<file path="src/rtl/alu_acc_pkg.sv">
// alu_acc shared types: width, flag indices, op enum.
// Optional feature macro: ALU_ACC_MULDIV_EN.
package alu_acc_pkg;

  localparam int WIDTH = 16;

  localparam int ZF_BIT = 3;
  localparam int CF_BIT = 2;
  localparam int OF_BIT = 1;
  localparam int SF_BIT = 0;

  typedef enum logic [3:0] {
    OP_NONE,
    OP_CLR,
    OP_ADD,
    OP_SUB,
    OP_MUL,
    OP_DIV,
    OP_SHL,
    OP_SHR,
    OP_AND,
    OP_OR,
    OP_NOT
  } op_e;

endpackage

</file>
<file path="src/rtl/alu_acc_core.sv">
// alu_acc combinational datapath: result and next flags.
// Macro ALU_ACC_MULDIV_EN enables multiplier and divider.
module alu_acc_core
  import alu_acc_pkg::*;
#(
  parameter int W = WIDTH
) (
  input  op_e          i_op,
  input  logic [W-1:0] i_acc,
  input  logic [W-1:0] i_br,
  output logic [W-1:0] o_res,
  output logic [3:0]   o_flags
);

  logic [W:0]     w_add;
  logic [W:0]     w_sub;
  logic [W:0]     w_shl;
  logic [W:0]     w_shr;
  logic [3:0]     w_sh;
  logic           w_cf;
  logic           w_of;

  assign w_sh  = i_br[3:0];
  assign w_add = {1'b0, i_acc} + {1'b0, i_br};
  assign w_sub = {1'b0, i_acc} - {1'b0, i_br};
  assign w_shl = {1'b0, i_acc} << w_sh;
  assign w_shr = {i_acc, 1'b0} >> w_sh;

`ifdef ALU_ACC_MULDIV_EN
  logic [2*W-1:0] w_prod;
  logic [W-1:0]   w_quo;
  logic           w_dz;

  assign w_prod = {{W{1'b0}}, i_acc} * {{W{1'b0}}, i_br};
  assign w_dz   = (i_br == '0);
  assign w_quo  = w_dz ? i_acc : i_acc / i_br;
`endif

  // Select result and carry/overflow for the decoded op.
  always_comb begin
    o_res = i_acc;
    w_cf  = 1'b0;
    w_of  = 1'b0;
    unique case (i_op)
      OP_CLR: o_res = '0;
      OP_ADD: begin
        o_res = w_add[W-1:0];
        w_cf  = w_add[W];
        w_of  = (i_acc[W-1] == i_br[W-1]) &&
                (w_add[W-1] != i_acc[W-1]);
      end
      OP_SUB: begin
        o_res = w_sub[W-1:0];
        w_cf  = w_sub[W];
        w_of  = (i_acc[W-1] != i_br[W-1]) &&
                (w_sub[W-1] != i_acc[W-1]);
      end
`ifdef ALU_ACC_MULDIV_EN
      OP_MUL: begin
        o_res = w_prod[W-1:0];
        w_cf  = (w_prod[2*W-1:W] != '0);
        w_of  = w_cf;
      end
      OP_DIV: begin
        o_res = w_quo;
        w_of  = w_dz;
      end
`endif
      OP_SHL: begin
        o_res = w_shl[W-1:0];
        w_cf  = w_shl[W];
      end
      OP_SHR: begin
        o_res = w_shr[W:1];
        w_cf  = w_shr[0];
      end
      OP_AND: o_res = i_acc & i_br;
      OP_OR:  o_res = i_acc | i_br;
      OP_NOT: o_res = ~i_br;
      default: o_res = i_acc;
    endcase
  end

  // Pack the flag vector.
  always_comb begin
    o_flags         = '0;
    o_flags[ZF_BIT] = (o_res == '0);
    o_flags[CF_BIT] = w_cf;
    o_flags[OF_BIT] = w_of;
    o_flags[SF_BIT] = o_res[W-1];
  end

endmodule

</file>
<file path="src/rtl/alu_acc.sv">
// alu_acc top: priority encoder plus ACC/flag registers.
// Macro ALU_ACC_MULDIV_EN enables C15/C16.
module alu_acc
  import alu_acc_pkg::*;
#(
  parameter int W = WIDTH
) (
  input  logic         clk,
  input  logic         rst,
  input  logic         C8,
  input  logic         C9,
  input  logic         C13,
  input  logic         C15,
  input  logic         C16,
  input  logic         C17,
  input  logic         C18,
  input  logic         C19,
  input  logic         C20,
  input  logic         C21,
  input  logic [W-1:0] BR_in,
  output logic [W-1:0] ACC_out,
  output logic [3:0]   ALUflags
);

  op_e          w_op;
  logic         w_en;
  logic [W-1:0] w_res;
  logic [3:0]   w_flags;
  logic [W-1:0] r_acc;
  logic [3:0]   r_flags;

  // Lowest-numbered active control line wins.
  always_comb begin
    w_op = OP_NONE;
    priority case (1'b1)
      C8:  w_op = OP_CLR;
      C9:  w_op = OP_ADD;
      C13: w_op = OP_SUB;
      C15: w_op = OP_MUL;
      C16: w_op = OP_DIV;
      C17: w_op = OP_SHL;
      C18: w_op = OP_SHR;
      C19: w_op = OP_AND;
      C20: w_op = OP_OR;
      C21: w_op = OP_NOT;
      default: w_op = OP_NONE;
    endcase
  end

`ifdef ALU_ACC_MULDIV_EN
  assign w_en = (w_op != OP_NONE);
`else
  // MUL/DIV keep their slot but write nothing.
  assign w_en = (w_op != OP_NONE) &&
                (w_op != OP_MUL) &&
                (w_op != OP_DIV);
`endif

  alu_acc_core #(.W(W)) u_core (
    .i_op    (w_op),
    .i_acc   (r_acc),
    .i_br    (BR_in),
    .o_res   (w_res),
    .o_flags (w_flags)
  );

  // Accumulator and flag registers.
  always_ff @(posedge clk) begin
    if (rst) begin
      r_acc   <= '0;
      r_flags <= '0;
    end else if (w_en) begin
      r_acc   <= w_res;
      r_flags <= w_flags;
    end
  end

  assign ACC_out  = r_acc;
  assign ALUflags = r_flags;

endmodule

</file>
<file path="config.mk">
export PLATFORM = ihp-sg13g2
export DESIGN_NAME = alu_acc
export DESIGN_NICKNAME = d
export VERILOG_FILES = /design/src/rtl/alu_acc_pkg.sv /design/src/rtl/alu_acc_core.sv /design/src/rtl/alu_acc.sv
export SDC_FILE = /design/constraint.sdc
export NUM_CORES = 1
export LEC_CHECK = 0
export ABC_CLOCK_PERIOD_IN_PS = 3500
export BUFFER_PORTS_ARGS = -buffer_cell sg13g2_buf_4
export CAP_MARGIN = 10
export CELL_PAD_IN_SITES_DETAIL_PLACEMENT = 0
export CELL_PAD_IN_SITES_GLOBAL_PLACEMENT = 1
export CORE_UTILIZATION = 52
export CTS_CLUSTER_DIAMETER = 40
export DETAILED_ROUTE_END_ITERATION = 12
export PLACE_DENSITY_LB_ADDON = 0.1
export SLEW_MARGIN = 20
export SYNTH_ARGS = -nofsm -noshare
export SYNTH_HDL_FRONTEND = slang
export SYNTH_SLANG_ARGS = --single-unit
</file>
<file path="constraint.sdc">
create_clock -name clk -period 3.5 [get_ports clk]
set_clock_uncertainty 0.2 [all_clocks]
set_input_delay 0.7 -clock clk [delete_from_list [all_inputs] [get_ports clk]]
set_output_delay 0.7 -clock clk [all_outputs]
set_load 0.02 [all_outputs]
</file>
# After elaboration in Yosys (flattened, before gate mapping)
# Cells that the tools add are included.
word_totals:
  ff_bits: 20
  in_bits: 28
  out_inout_bits: 20
  wordCells: 42
classes:
  add_sub_neg: 2
  n_eq_ne: 14
  shift: 2
  mux: 13
  bitwise_logic: 3
  n_reduce_logical: 6
ops:
  columns: ["op", "count"]
  rows:
  - ["$pmux W16 S8", 1]
  - ["$mux W4", 10]
  - ["$add A16 B16 Y17", 1]
  - ["$shl A16 B4 Y17", 1]
  - ["$shr A17 B4 Y17", 1]
  - ["$sub A16 B16 Y17", 1]
  - ["$and A16 B16 Y16", 1]
  - ["$logic_not A16 Y1", 1]
  - ["$not A16 Y16", 1]
  - ["$or A16 B16 Y16", 1]
  - ["$eq A4 B4 Y1 const B", 3]
  - ["$eq A4 B2 Y1 const B", 2]
  - ["$eq A4 B3 Y1 const B", 2]
  - ["$ne A4 B3 Y1 const B", 2]
  - ["$eq A4 B1 Y1 const B", 1]
  - ["$logic_and A1 B1 Y1", 4]
  - ["$pmux W1 S4", 1]
  - ["$reduce_bool A4 Y1", 1]
  - ["$ne A1 B1 Y1", 3]
  - ["$pmux W1 S2", 1]
  - ["$eq A1 B1 Y1", 1]

# Longest topological paths before layout
# Gate-level depths: netlist of the first run.
depth:
  depth_word: 13
  ltp_mapped: 16
  ltp_nobuf: 11

# Modules after synthesis
# Synthesis of the first run repeated with hierarchy kept, for this count alone.
unflattened:
  cells_unflattened: 850
  hier_area_um2: 9361.3
by_module_without_submodules:
  columns: ["module", "n_inst", "cells_per_inst", "area_each_um2", "seq_area_each_um2"]
  rows:
  - ["alu_acc_core", 1, 741, 7539.6, 0.0]
  - ["alu_acc", 1, 109, 1821.7, 979.8]

# Least setup slack after synthesis of the first run
# No wires, ideal clock.
synth_path:
  kind: "input to register"
  startpoint: "in BR_in[0]"
  endpoint: "reg r_flags[3], in the netlist ALUflags[3]"
  setup_ns: 0.129
  arrival_time_ns: 2.296
  required_time_ns: 3.171
  path_slack_ns: 0.875
  path_stages: 14
  path_buffers: 3
  path_cell_list: "buf_8 > buf_8 > buf_2 > mux4_1 > nand2b_1 > o21ai_1 > a21oi_1 > o21ai_1 > nand4_1 > nor4_1 > nand4_1 > nor4_1 > nand4_1 > o21ai_1"
synth_via:
  elab_chain_cells: 3
  elab_cells_between_ends: 9
  classes_between: "add/sub: 2; shift: 2; mux: 1; bitwise: 3; reduce/logical: 1"
synth_rtl:
  columns: ["element", "line_no", "rtl"]
  rows:
  - ["from (decl)", "alu_acc.sv:20", "input logic [W-1:0] BR_in,"]
  - ["$sub A16 B16 Y17 (tied with other cells)", "alu_acc_core.sv:25", "assign w_sub = {1'b0, i_acc} - {1'b0, i_br};"]
  - ["$pmux W16 S8 *", "alu_acc_core.sv:44", "unique case (i_op)"]
  - ["$logic_not A16 Y1 *", "alu_acc_core.sv:87", "o_flags[ZF_BIT] = (o_res == '0);"]
  - ["to (signal assigned)", "alu_acc.sv:74", "r_flags <= w_flags;"]
  - ["to (decl)", "alu_acc.sv:30", "logic [3:0] r_flags;"]
# Mark *: on every way between the ends. The rest lies on a longest branch, timed or not.
# A chain may end at the register's enable or synchronous reset.

# Worst setup path in the final report of the first run
layout_path:
  startpoint: "in BR_in[1]"
  endpoint: "reg r_flags[3], in the netlist ALUflags[3]"
# Same word-level chain as after synthesis.

==> results.yml, run 1 <==
yosys:
  synthTopCellsByArea: "dfrbpq_1 9.9%, mux2_1 8.7%, o21ai_1 7.7%"
  synth_top_area_share_pct: 9.88
  ys_warn_count: 1
  syn_area_mm2: 0.00942
  avgSynthCellArea_um2: 11.3
  synth-seq-area-share_pct: 9.88
  synth_commonest_cells: "86 x nor2_1, 80 x o21ai_1, 76 x nand2_1"
  synth_flop_cell: "dfrbpq_1"
  synth.most_common_cell: "nor2_1"
  yosys.area.top_type: "dfrbpq_1"
  ys_ff_latch: 19
  synthCells: 834
  synth_cell_types: 38
pwr:
  sw_frac_of_total_pct: 39.9
  pwr-share-comb_pct: 53.7
  p_int_uw: 585
  cellPowerDensity_mw_per_mm2: 97.1
  clock_power_share_pct: 12.0
  p_seq_share_pct: 34.3
  vdd_drop_max_mv: 1.89
  power_leakage_uw: 0.515
  p_switching_uw: 388
sta:
  post-route-min-period_ps: 3150
  tightest_slew_ps: 568
  slew-limit-headroom_pct: 77.4
  drv_slew: 0
  drv_fanout: 0
  finalSetupViolCount: 0
  fmax_mhz: 318
  fin_tns_setup_ps: 0
  timing.final.crit_share_pct: 90.0
  rsz0062_at_grt: "no"
  finalHoldViolations: 0
clocking:
  cts_hold_buf: 0
  cts_max_level: 2
  post-cts-setup-buffer-count: 0
  cts_made_buffers: 5
  ctsResizeCount: 0
  tritoncts: "done"
  root_buffer: "buf_4"
  clk_latency_ps: 200
  cts.reportedPaths.clkPinSlew_ps: 50
  cts.sinks: 19
  clockBufferDepth: 2
critical_path:
  crit_type: "primary input to flip-flop"
  r2r_end: "ALUflags[3]"
  worst-r2r-setup-slack_ps: 680
  r2r_start: "ACC_out[0]"
  reg2reg_depth: 13
  path_cells: "buf_4, buf_1, buf_1, buf_1, mux2_1, mux2_1, a221oi_1, nand3_1, nor4_1, nand4_1, nor4_1, nand4_1, o21ai_1"
  crit_required_ps: 3370
  cpPeakStageDelay_ps: 270
  critPathLaunchType: "primary input"
  cp_max_fo: 8
  worstPathArrival_ps: 3020
  crit_top_cell: "buf_1"
  startpoint: "BR_in[1]"
  end_kind: "flip-flop"
  cpMaxStageDelayCell: "nor4_1"
place:
  hpwl_mm: 22.4
  globalplace.congestion: 0.522
  io_buffers: 47
  placed_area_mm2: 0.00995
grt:
  grt_usage_pct: 12.6
  grt_pass1_wl_mm: 41.9
  grt_pass1_vias: 6191
  overflow: 0
  grt_max_degree: 9
  grt_antenna_before_repair: 0
layout:
  drive_gt1_share_pct: 7.80
  diodes: 0
  fin_area_mm2: 0.0100
  syn2layout_area_growth_pct: 6.43
  final_nets: 926
hold_path:
  hold_path_depth: 2
  hp-start: "ALUflags[2]"
  min_path_type: "flip-flop to flip-flop"
  hold_path_end: "ALUflags[2]"
die:
  die_x_um: 170
  placementRows: 35
  die_area_mm2: 0.0288
  io_pins: 48
  die_height_um: 170
  core_area_mm2: 0.0177
  start_util_pct: 53.2
  taps: 0
routing:
  wl_per_cell_um: 30.1
  first_iter_violations: 611
  routed_wl_mm: 27.0
  first_pass_iters: 5
  drcViolationCount: 0
  drtAntennaViolNets: 0
  viasPerCell: 7.46
  vias: 6690
outcome:
  status: "finished clean"
flow_run:
  cap_violations: 0
[power groups by stage]
stage	sequential (µW)	clock (µW)	combinational, µW
6_report	334	117	522
3_3_place_gp	337	0	502
3_5_place_dp	338	0	508
2_1_floorplan	336	0	377
4_1_cts	334	121	510
5_1_grt	336	130	566
[worst max-delay path: cells and delay by family]
kind | cells | cell delay [ps]
simple gates | 5 | 990
buf+inv | 4 | 660
mux | 2 | 350
compound gates | 2 | 300
[cell type report]
cell class                      count  area, µm²
Fill cell                        1091       7690
Multi-Input combinational cell    682       7340
Timing Repair Buffer              139       1360
Sequential cell                    19        931
Inverter                           32        178
Tie cell                           19        138
Clock buffer                        5       72.6
Clock inverter                      1       5.44
[placed cells by master, fill, tap and decap left out, types with 4 or more instances in the layout]
cell type   n
a21o_1     22
a21oi_1    64
a221oi_1   27
a22oi_1    19
and2_1     19
and3_1     10
and4_1      5
buf_1      87
buf_2       5
buf_4      52
dfrbpq_1   19
inv_1      31
mux2_1     45
mux4_1     14
nand2_1    76
nand2b_1   21
nand3_1    38
nand3b_1   10
nand4_1    26
nor2_1     86
nor2b_1    27
nor3_1     28
nor4_1     19
o21ai_1    80
or2_1       9
or3_1       4
or4_1       6
tiehi      19
xnor2_1    12
xor2_1      4
[state kept, by name (all words and copies together) (netlist names)]
register,count
ACC_out,15
ALUflags,4
[metrics by stage]
| stage | cells | utilization, % | setup slack (ps) | total power, µW | hold WS (ps) |
|---|---|---|---|---|---|
| finish | 897 | 56.6 | 351 | 973 | 109 |
| global route | 897 | 56.6 | 216 | 1030 | 120 |
| CTS | 897 | 56.6 | 431 | 965 | 109 |
| detailed placement | 891 | 56.1 | 234 | 846 | 96.2 |
| global placement | 891 | 56.1 | 262 | 839 | 95.0 |
| floorplan | 852 | - | 875 | 713 | 135 |
[worst max-delay path by stage]
| stage | cells after the start | end | slack, ps |
|---|---|---|---|
| floorplan | 14 | ALUflags[3] | 870 |
| global placement | 13 | ALUflags[3] | 260 |
| detailed placement | 13 | ALUflags[3] | 230 |
| CTS | 13 | ALUflags[3] | 430 |
| global route | 13 | ALUflags[3] | 220 |
| finish | 13 | ALUflags[3] | 350 |
[cell families (layout without fill, tap and decap cells)]
group,Yosys count,after routing,synth area share (%)
flops,19,19,9.88
simple gates,392,392,37.5
xor+xnor,16,16,2.47
other cells,1,19,0.0770
buf+inv,132,177,12.1
compound gates,215,215,23.6
mux,59,59,14.3
[metal layers]
layer | vias up | wire (µm) | global-route usage (%)
Metal2 | 3178 | 13100 | 33.3
Metal3 | 404 | 11100 | 17.9
Metal4 | 2 | 2820 | 1.25
Metal5 | - | 11 | 0
Metal1 | 3106 | - | -
(Power assumes the default switching activity.)
==> inputs of run 2 (changes only) <==
--- a/config.mk
+++ b/config.mk
@@ -14,6 +14,7 @@
 export CTS_CLUSTER_DIAMETER = 40
 export DETAILED_ROUTE_END_ITERATION = 12
 export PLACE_DENSITY_LB_ADDON = 0.1
+export REMOVE_ABC_BUFFERS = 1
 export SLEW_MARGIN = 20
 export SYNTH_ARGS = -nofsm -noshare
 export SYNTH_HDL_FRONTEND = slang
==> results.yml, run 2 (synthesized netlist as in run 1, its figures left out) <==
flow_run:
  cap_violations: 0
critical_path:
  cp_num_buf_inv: 5
  reg2reg_depth: 12
  cpPeakStageDelay_ps: 210
  critPathLaunchType: "primary input"
  crit_type: "primary input to flip-flop"
  end_kind: "flip-flop"
  crit_top_cell: "buf_1"
  cpMaxStageDelayCell: "buf_1"
  critPathTopFamily: "simple AND/OR/NAND/NOR gates"
  r2r_start: "ACC_out[2]"
  crit_required_ps: 3370
  worst-r2r-setup-slack_ps: 590
  cp_max_fo: 8
  worstPathArrival_ps: 3030
  r2r_end: "ALUflags[1]"
  path_cells: "buf_4, buf_1, buf_1, buf_1, buf_1, mux4_1, nand2_1, a221oi_1, nand2b_1, o21ai_1, nand4_1, nor4_1, nand4_1, nor4_1, nand4_1, o21ai_1"
sta:
  slew-limit-headroom_pct: 79.3
  fin_tns_setup_ps: 0
  layout_setup_ws_ps: 342
  post-route-min-period_ps: 3160
  finalHoldViolations: 0
  drv_fanout: 0
  fmax_mhz: 317
  drv_slew: 0
  tightest_slew_ps: 518
  finalSetupViolCount: 0
  timing.final.crit_share_pct: 90.2
  holdWs_ps: 111
  rsz0062_at_grt: "no"
clocking:
  tritoncts: "done"
  ctsResizeCount: 0
  cts.sinks: 19
  clockBufferDepth: 2
  clk_latency_ps: 200
  cts_made_buffers: 5
  post-cts-setup-buffer-count: 0
  cts.reportedPaths.clkPinSlew_ps: 50
  cts_hold_buf: 0
  cts_max_level: 2
  root_buffer: "buf_4"
layout:
  largest_reg_flops: 15
  most-common-layout-cells: "86 x nor2_1, 86 x buf_1, 80 x o21ai_1, 76 x nand2_1, 64 x a21oi_1"
  diodes: 0
  syn2layout_area_growth_pct: 6.16
  final_nets: 923
  drive_gt1_share_pct: 7.61
  fin_area_mm2: 0.0100
grt:
  grt_max_degree: 9
  grt_pass1_wl_mm: 42.0
  grt_antenna_before_repair: 0
  grt_pass1_vias: 6247
  overflow: 0
  grt_usage_pct: 12.6
die:
  placementRows: 35
  taps: 0
  die_area_mm2: 0.0288
  die_height_um: 170
  core_area_mm2: 0.0177
  io_pins: 48
  start_util_pct: 53.2
  die_x_um: 170
pwr:
  cellPowerDensity_mw_per_mm2: 97.5
  clock_power_share_pct: 12.6
  p_switching_uw: 391
  sw_frac_of_total_pct: 40.1
  vdd_drop_max_mv: 4.76
  p_int_uw: 583
  p_seq_share_pct: 34.0
  power_leakage_uw: 0.510
  pwr-share-comb_pct: 53.3
routing:
  drcViolationCount: 0
  routed_wl_mm: 27.0
  drtAntennaViolNets: 0
  first_iter_violations: 622
  first_pass_iters: 5
  wl_metal4_mm: 2.08
  wl_per_cell_um: 30.2
  viasPerCell: 7.33
  wl_metal2_mm: 11.9
  vias: 6551
  metal3_length_mm: 12.9
place:
  placed_area_mm2: 0.00992
  hpwl_mm: 22.1
  place_ws_ps: 239
  io_buffers: 47
  globalplace.congestion: 0.525
hold_path:
  min_path_type: "flip-flop to flip-flop"
  hold_path_end: "ALUflags[2]"
  hp-start: "ALUflags[2]"
  hold_path_depth: 2
outcome:
  status: "finished clean"
==> run 2: worst max-delay path by stage <==
| stage | from | to | cells past startpoint |
|---|---|---|---|
| finish | BR_in[1] | ALUflags[3] | 16 |
| global route | C13 | ALUflags[3] | 15 |
| CTS | BR_in[1] | ALUflags[3] | 16 |
| detailed placement | BR_in[0] | ALUflags[3] | 14 |
| global placement | C13 | ALUflags[3] | 15 |
| floorplan | C13 | ALUflags[3] | 11 |
==> run 2: power groups by stage <==
stage               clock [µW]  combinational [µW]  sequential, µW
detailed placement           0                 504             336
global route               137                 559             334
global placement             0                 498             335
finish                     123                 520             332
CTS                        126                 507             332
floorplan                    0                 291             358
==> run 2: cell type report <==
class	count	area, µm²
Fill cell	1108	7720
Multi-Input combinational cell	682	7340
Timing Repair Buffer	136	1330
Sequential cell	19	931
Inverter	32	178
Tie cell	19	138
Clock buffer	5	72.6
Clock inverter	1	5.44
==> run 2: routing by layer <==
metal | global-route usage [%] | share of wire, % | vias up
Metal5 | 0.0870 | 0.33 | -
Metal4 | 0.349 | 7.7 | 8
Metal3 | 21.1 | 48 | 390
Metal2 | 29.8 | 44 | 3052
Metal1 | - | - | 3101
==> run 2: tightest hold or removal path, stage by stage, from the launching register on <==
cell	delay, ps
dfrbpq_1	190
nor2b_1	60
nor3_1	40
==> run 2: per-stage QoR <==
stage          total power (µW)  utilization [%]  cells
5_1_grt                    1030             56.4    894
2_1_floorplan               648                -    752
4_1_cts                     964             56.4    894
6_report                    975             56.4    894
3_3_place_gp                834             56.0    888
3_5_place_dp                841             56.0    888
==> inputs of run 3 (changes only) <==
--- a/config.mk
+++ b/config.mk
@@ -14,6 +14,7 @@
 export CTS_CLUSTER_DIAMETER = 40
 export DETAILED_ROUTE_END_ITERATION = 12
 export PLACE_DENSITY_LB_ADDON = 0.1
+export RECOVER_POWER = 50
 export REMOVE_ABC_BUFFERS = 1
 export SLEW_MARGIN = 20
 export SYNTH_ARGS = -nofsm -noshare
==> results.yml, run 3 (synthesized netlist as in run 1, its figures left out) <==
die:
  core_area_mm2: 0.0177
  taps: 0
  start_util_pct: 53.2
  die_height_um: 170
  io_pins: 48
  die_area_mm2: 0.0288
  die_x_um: 170
  placementRows: 35
critical_path:
  r2r_start: "ACC_out[2]"
  crit_type: "primary input to flip-flop"
  critPathLaunchType: "primary input"
  cp_max_fo: 8
  crit_required_ps: 3370
  startpoint: "BR_in[1]"
  end_kind: "flip-flop"
  worstPathArrival_ps: 3010
grt:
  grt_pass1_wl_mm: 42.0
  grt_max_degree: 9
  overflow: 0
  grt_pass1_vias: 6247
  grt_usage_pct: 12.6
  grt_antenna_before_repair: 0
outcome:
  status: "finished clean"
sta:
  finalHoldViolations: 0
  fin_tns_setup_ps: 0
  rsz0062_at_grt: "no"
  fmax_mhz: 318
  finalSetupViolCount: 0
  post-route-min-period_ps: 3140
  drv_fanout: 0
  tightest_slew_ps: 512
  slew-limit-headroom_pct: 79.6
  drv_slew: 0
  timing.final.crit_share_pct: 89.7
routing:
  vias: 6569
  viasPerCell: 7.35
  first_pass_iters: 5
  routed_wl_mm: 27.0
  drtAntennaViolNets: 0
  first_iter_violations: 672
  wl_per_cell_um: 30.2
  drcViolationCount: 0
layout:
  diodes: 0
  final_common_cell: "buf_1"
  drive_gt1_share_pct: 5.48
  multi_input_area_mm2: 0.00734
  seqCellArea_um2: 931
  fill_cells: 1121
  final_nets: 923
  largest_reg_flops: 15
  syn2layout_area_growth_pct: 4.70
  most-common-layout-cells: "105 x buf_1, 86 x nor2_1, 80 x o21ai_1, 76 x nand2_1, 64 x a21oi_1"
clocking:
  cts.reportedPaths.clkPinSlew_ps: 50
  root_buffer: "buf_4"
  ctsResizeCount: 0
  cts_hold_buf: 0
  clk_latency_ps: 200
  cts.sinks: 19
  clockBufferDepth: 2
  tritoncts: "done"
  cts_max_level: 2
  cts_made_buffers: 5
  post-cts-setup-buffer-count: 0
place:
  hpwl_mm: 22.1
  io_buffers: 47
  globalplace.congestion: 0.525
hold_path:
  hp-start: "ALUflags[2]"
  min_path_type: "flip-flop to flip-flop"
pwr:
  power_leakage_uw: 0.513
  cellPowerDensity_mw_per_mm2: 97.4
  vdd_drop_max_mv: 4.70
  power.total_uw: 961
flow_run:
  cap_violations: 0
[run 3: cell types whose count changed in the layout (fill, tap and decap cells not counted)]
| cell | before | now |
|---|---|---|
| buf_1 | 86 | 105 |
| buf_4 | 52 | 33 |
[run 3: worst paths after layout]
kind	depth (start not counted)	to	slack, ps
max	16	ALUflags[3]	360
min	2	ALUflags[2]	110
max reg2reg	12	ALUflags[1]	620
min reg2reg	2	ALUflags[2]	110
[run 3: final cells by class]
cell class                 count  share of cell area (%)
tie                           19                    1.40
sequential                    19                    9.44
clock inverter                 1                  0.0552
inverter                      32                    1.80
clock buffer                   5                   0.736
timing repair buffer         136                    12.1
multi-input combinational    682                    74.4
[run 3: report_power, final]
| part | switching [µW] | total [µW] | internal (µW) |
|---|---|---|---|
| Combinational | 305 | 508 | 203 |
| Sequential | 15.9 | 331 | 315 |
| Clock | 67.6 | 122 | 53.8 |
[run 3: routing by layer]
layer / part of all wire (%) / GRT usage (%) / wire [µm]
Metal5: 0.67 / 0.0870 / 181
Metal4: 8.5 / 0.349 / 2290
Metal3: 47 / 21.1 / 12700
Metal2: 44 / 29.8 / 11800
[run 3: metrics by stage]
stage / instance area [µm²] / cells / hold slack, ps / setup slack (ps) / utilization [%]
after floorplan: 8590 / 752 / 134 / 344 / -
after global placement: 9920 / 888 / 94.8 / 261 / 56.0
after detailed placement: 9920 / 888 / 103 / 239 / 56.0
after CTS: 10000 / 894 / 116 / 432 / 56.4
after global routing: 9860 / 894 / 137 / 235 / 55.7
final: 9860 / 894 / 107 / 359 / 55.7
[run 3: worst max-delay path, cell delays in order]
cell and delay (ps):
buf_4 90, buf_1 150, buf_1 190, buf_1 210
buf_1 130, mux4_1 150, nand2_1 50, a221oi_1 110
nand2b_1 140, o21ai_1 70, nand4_1 180, nor4_1 180
nand4_1 210, nor4_1 200, nand4_1 150, o21ai_1 100
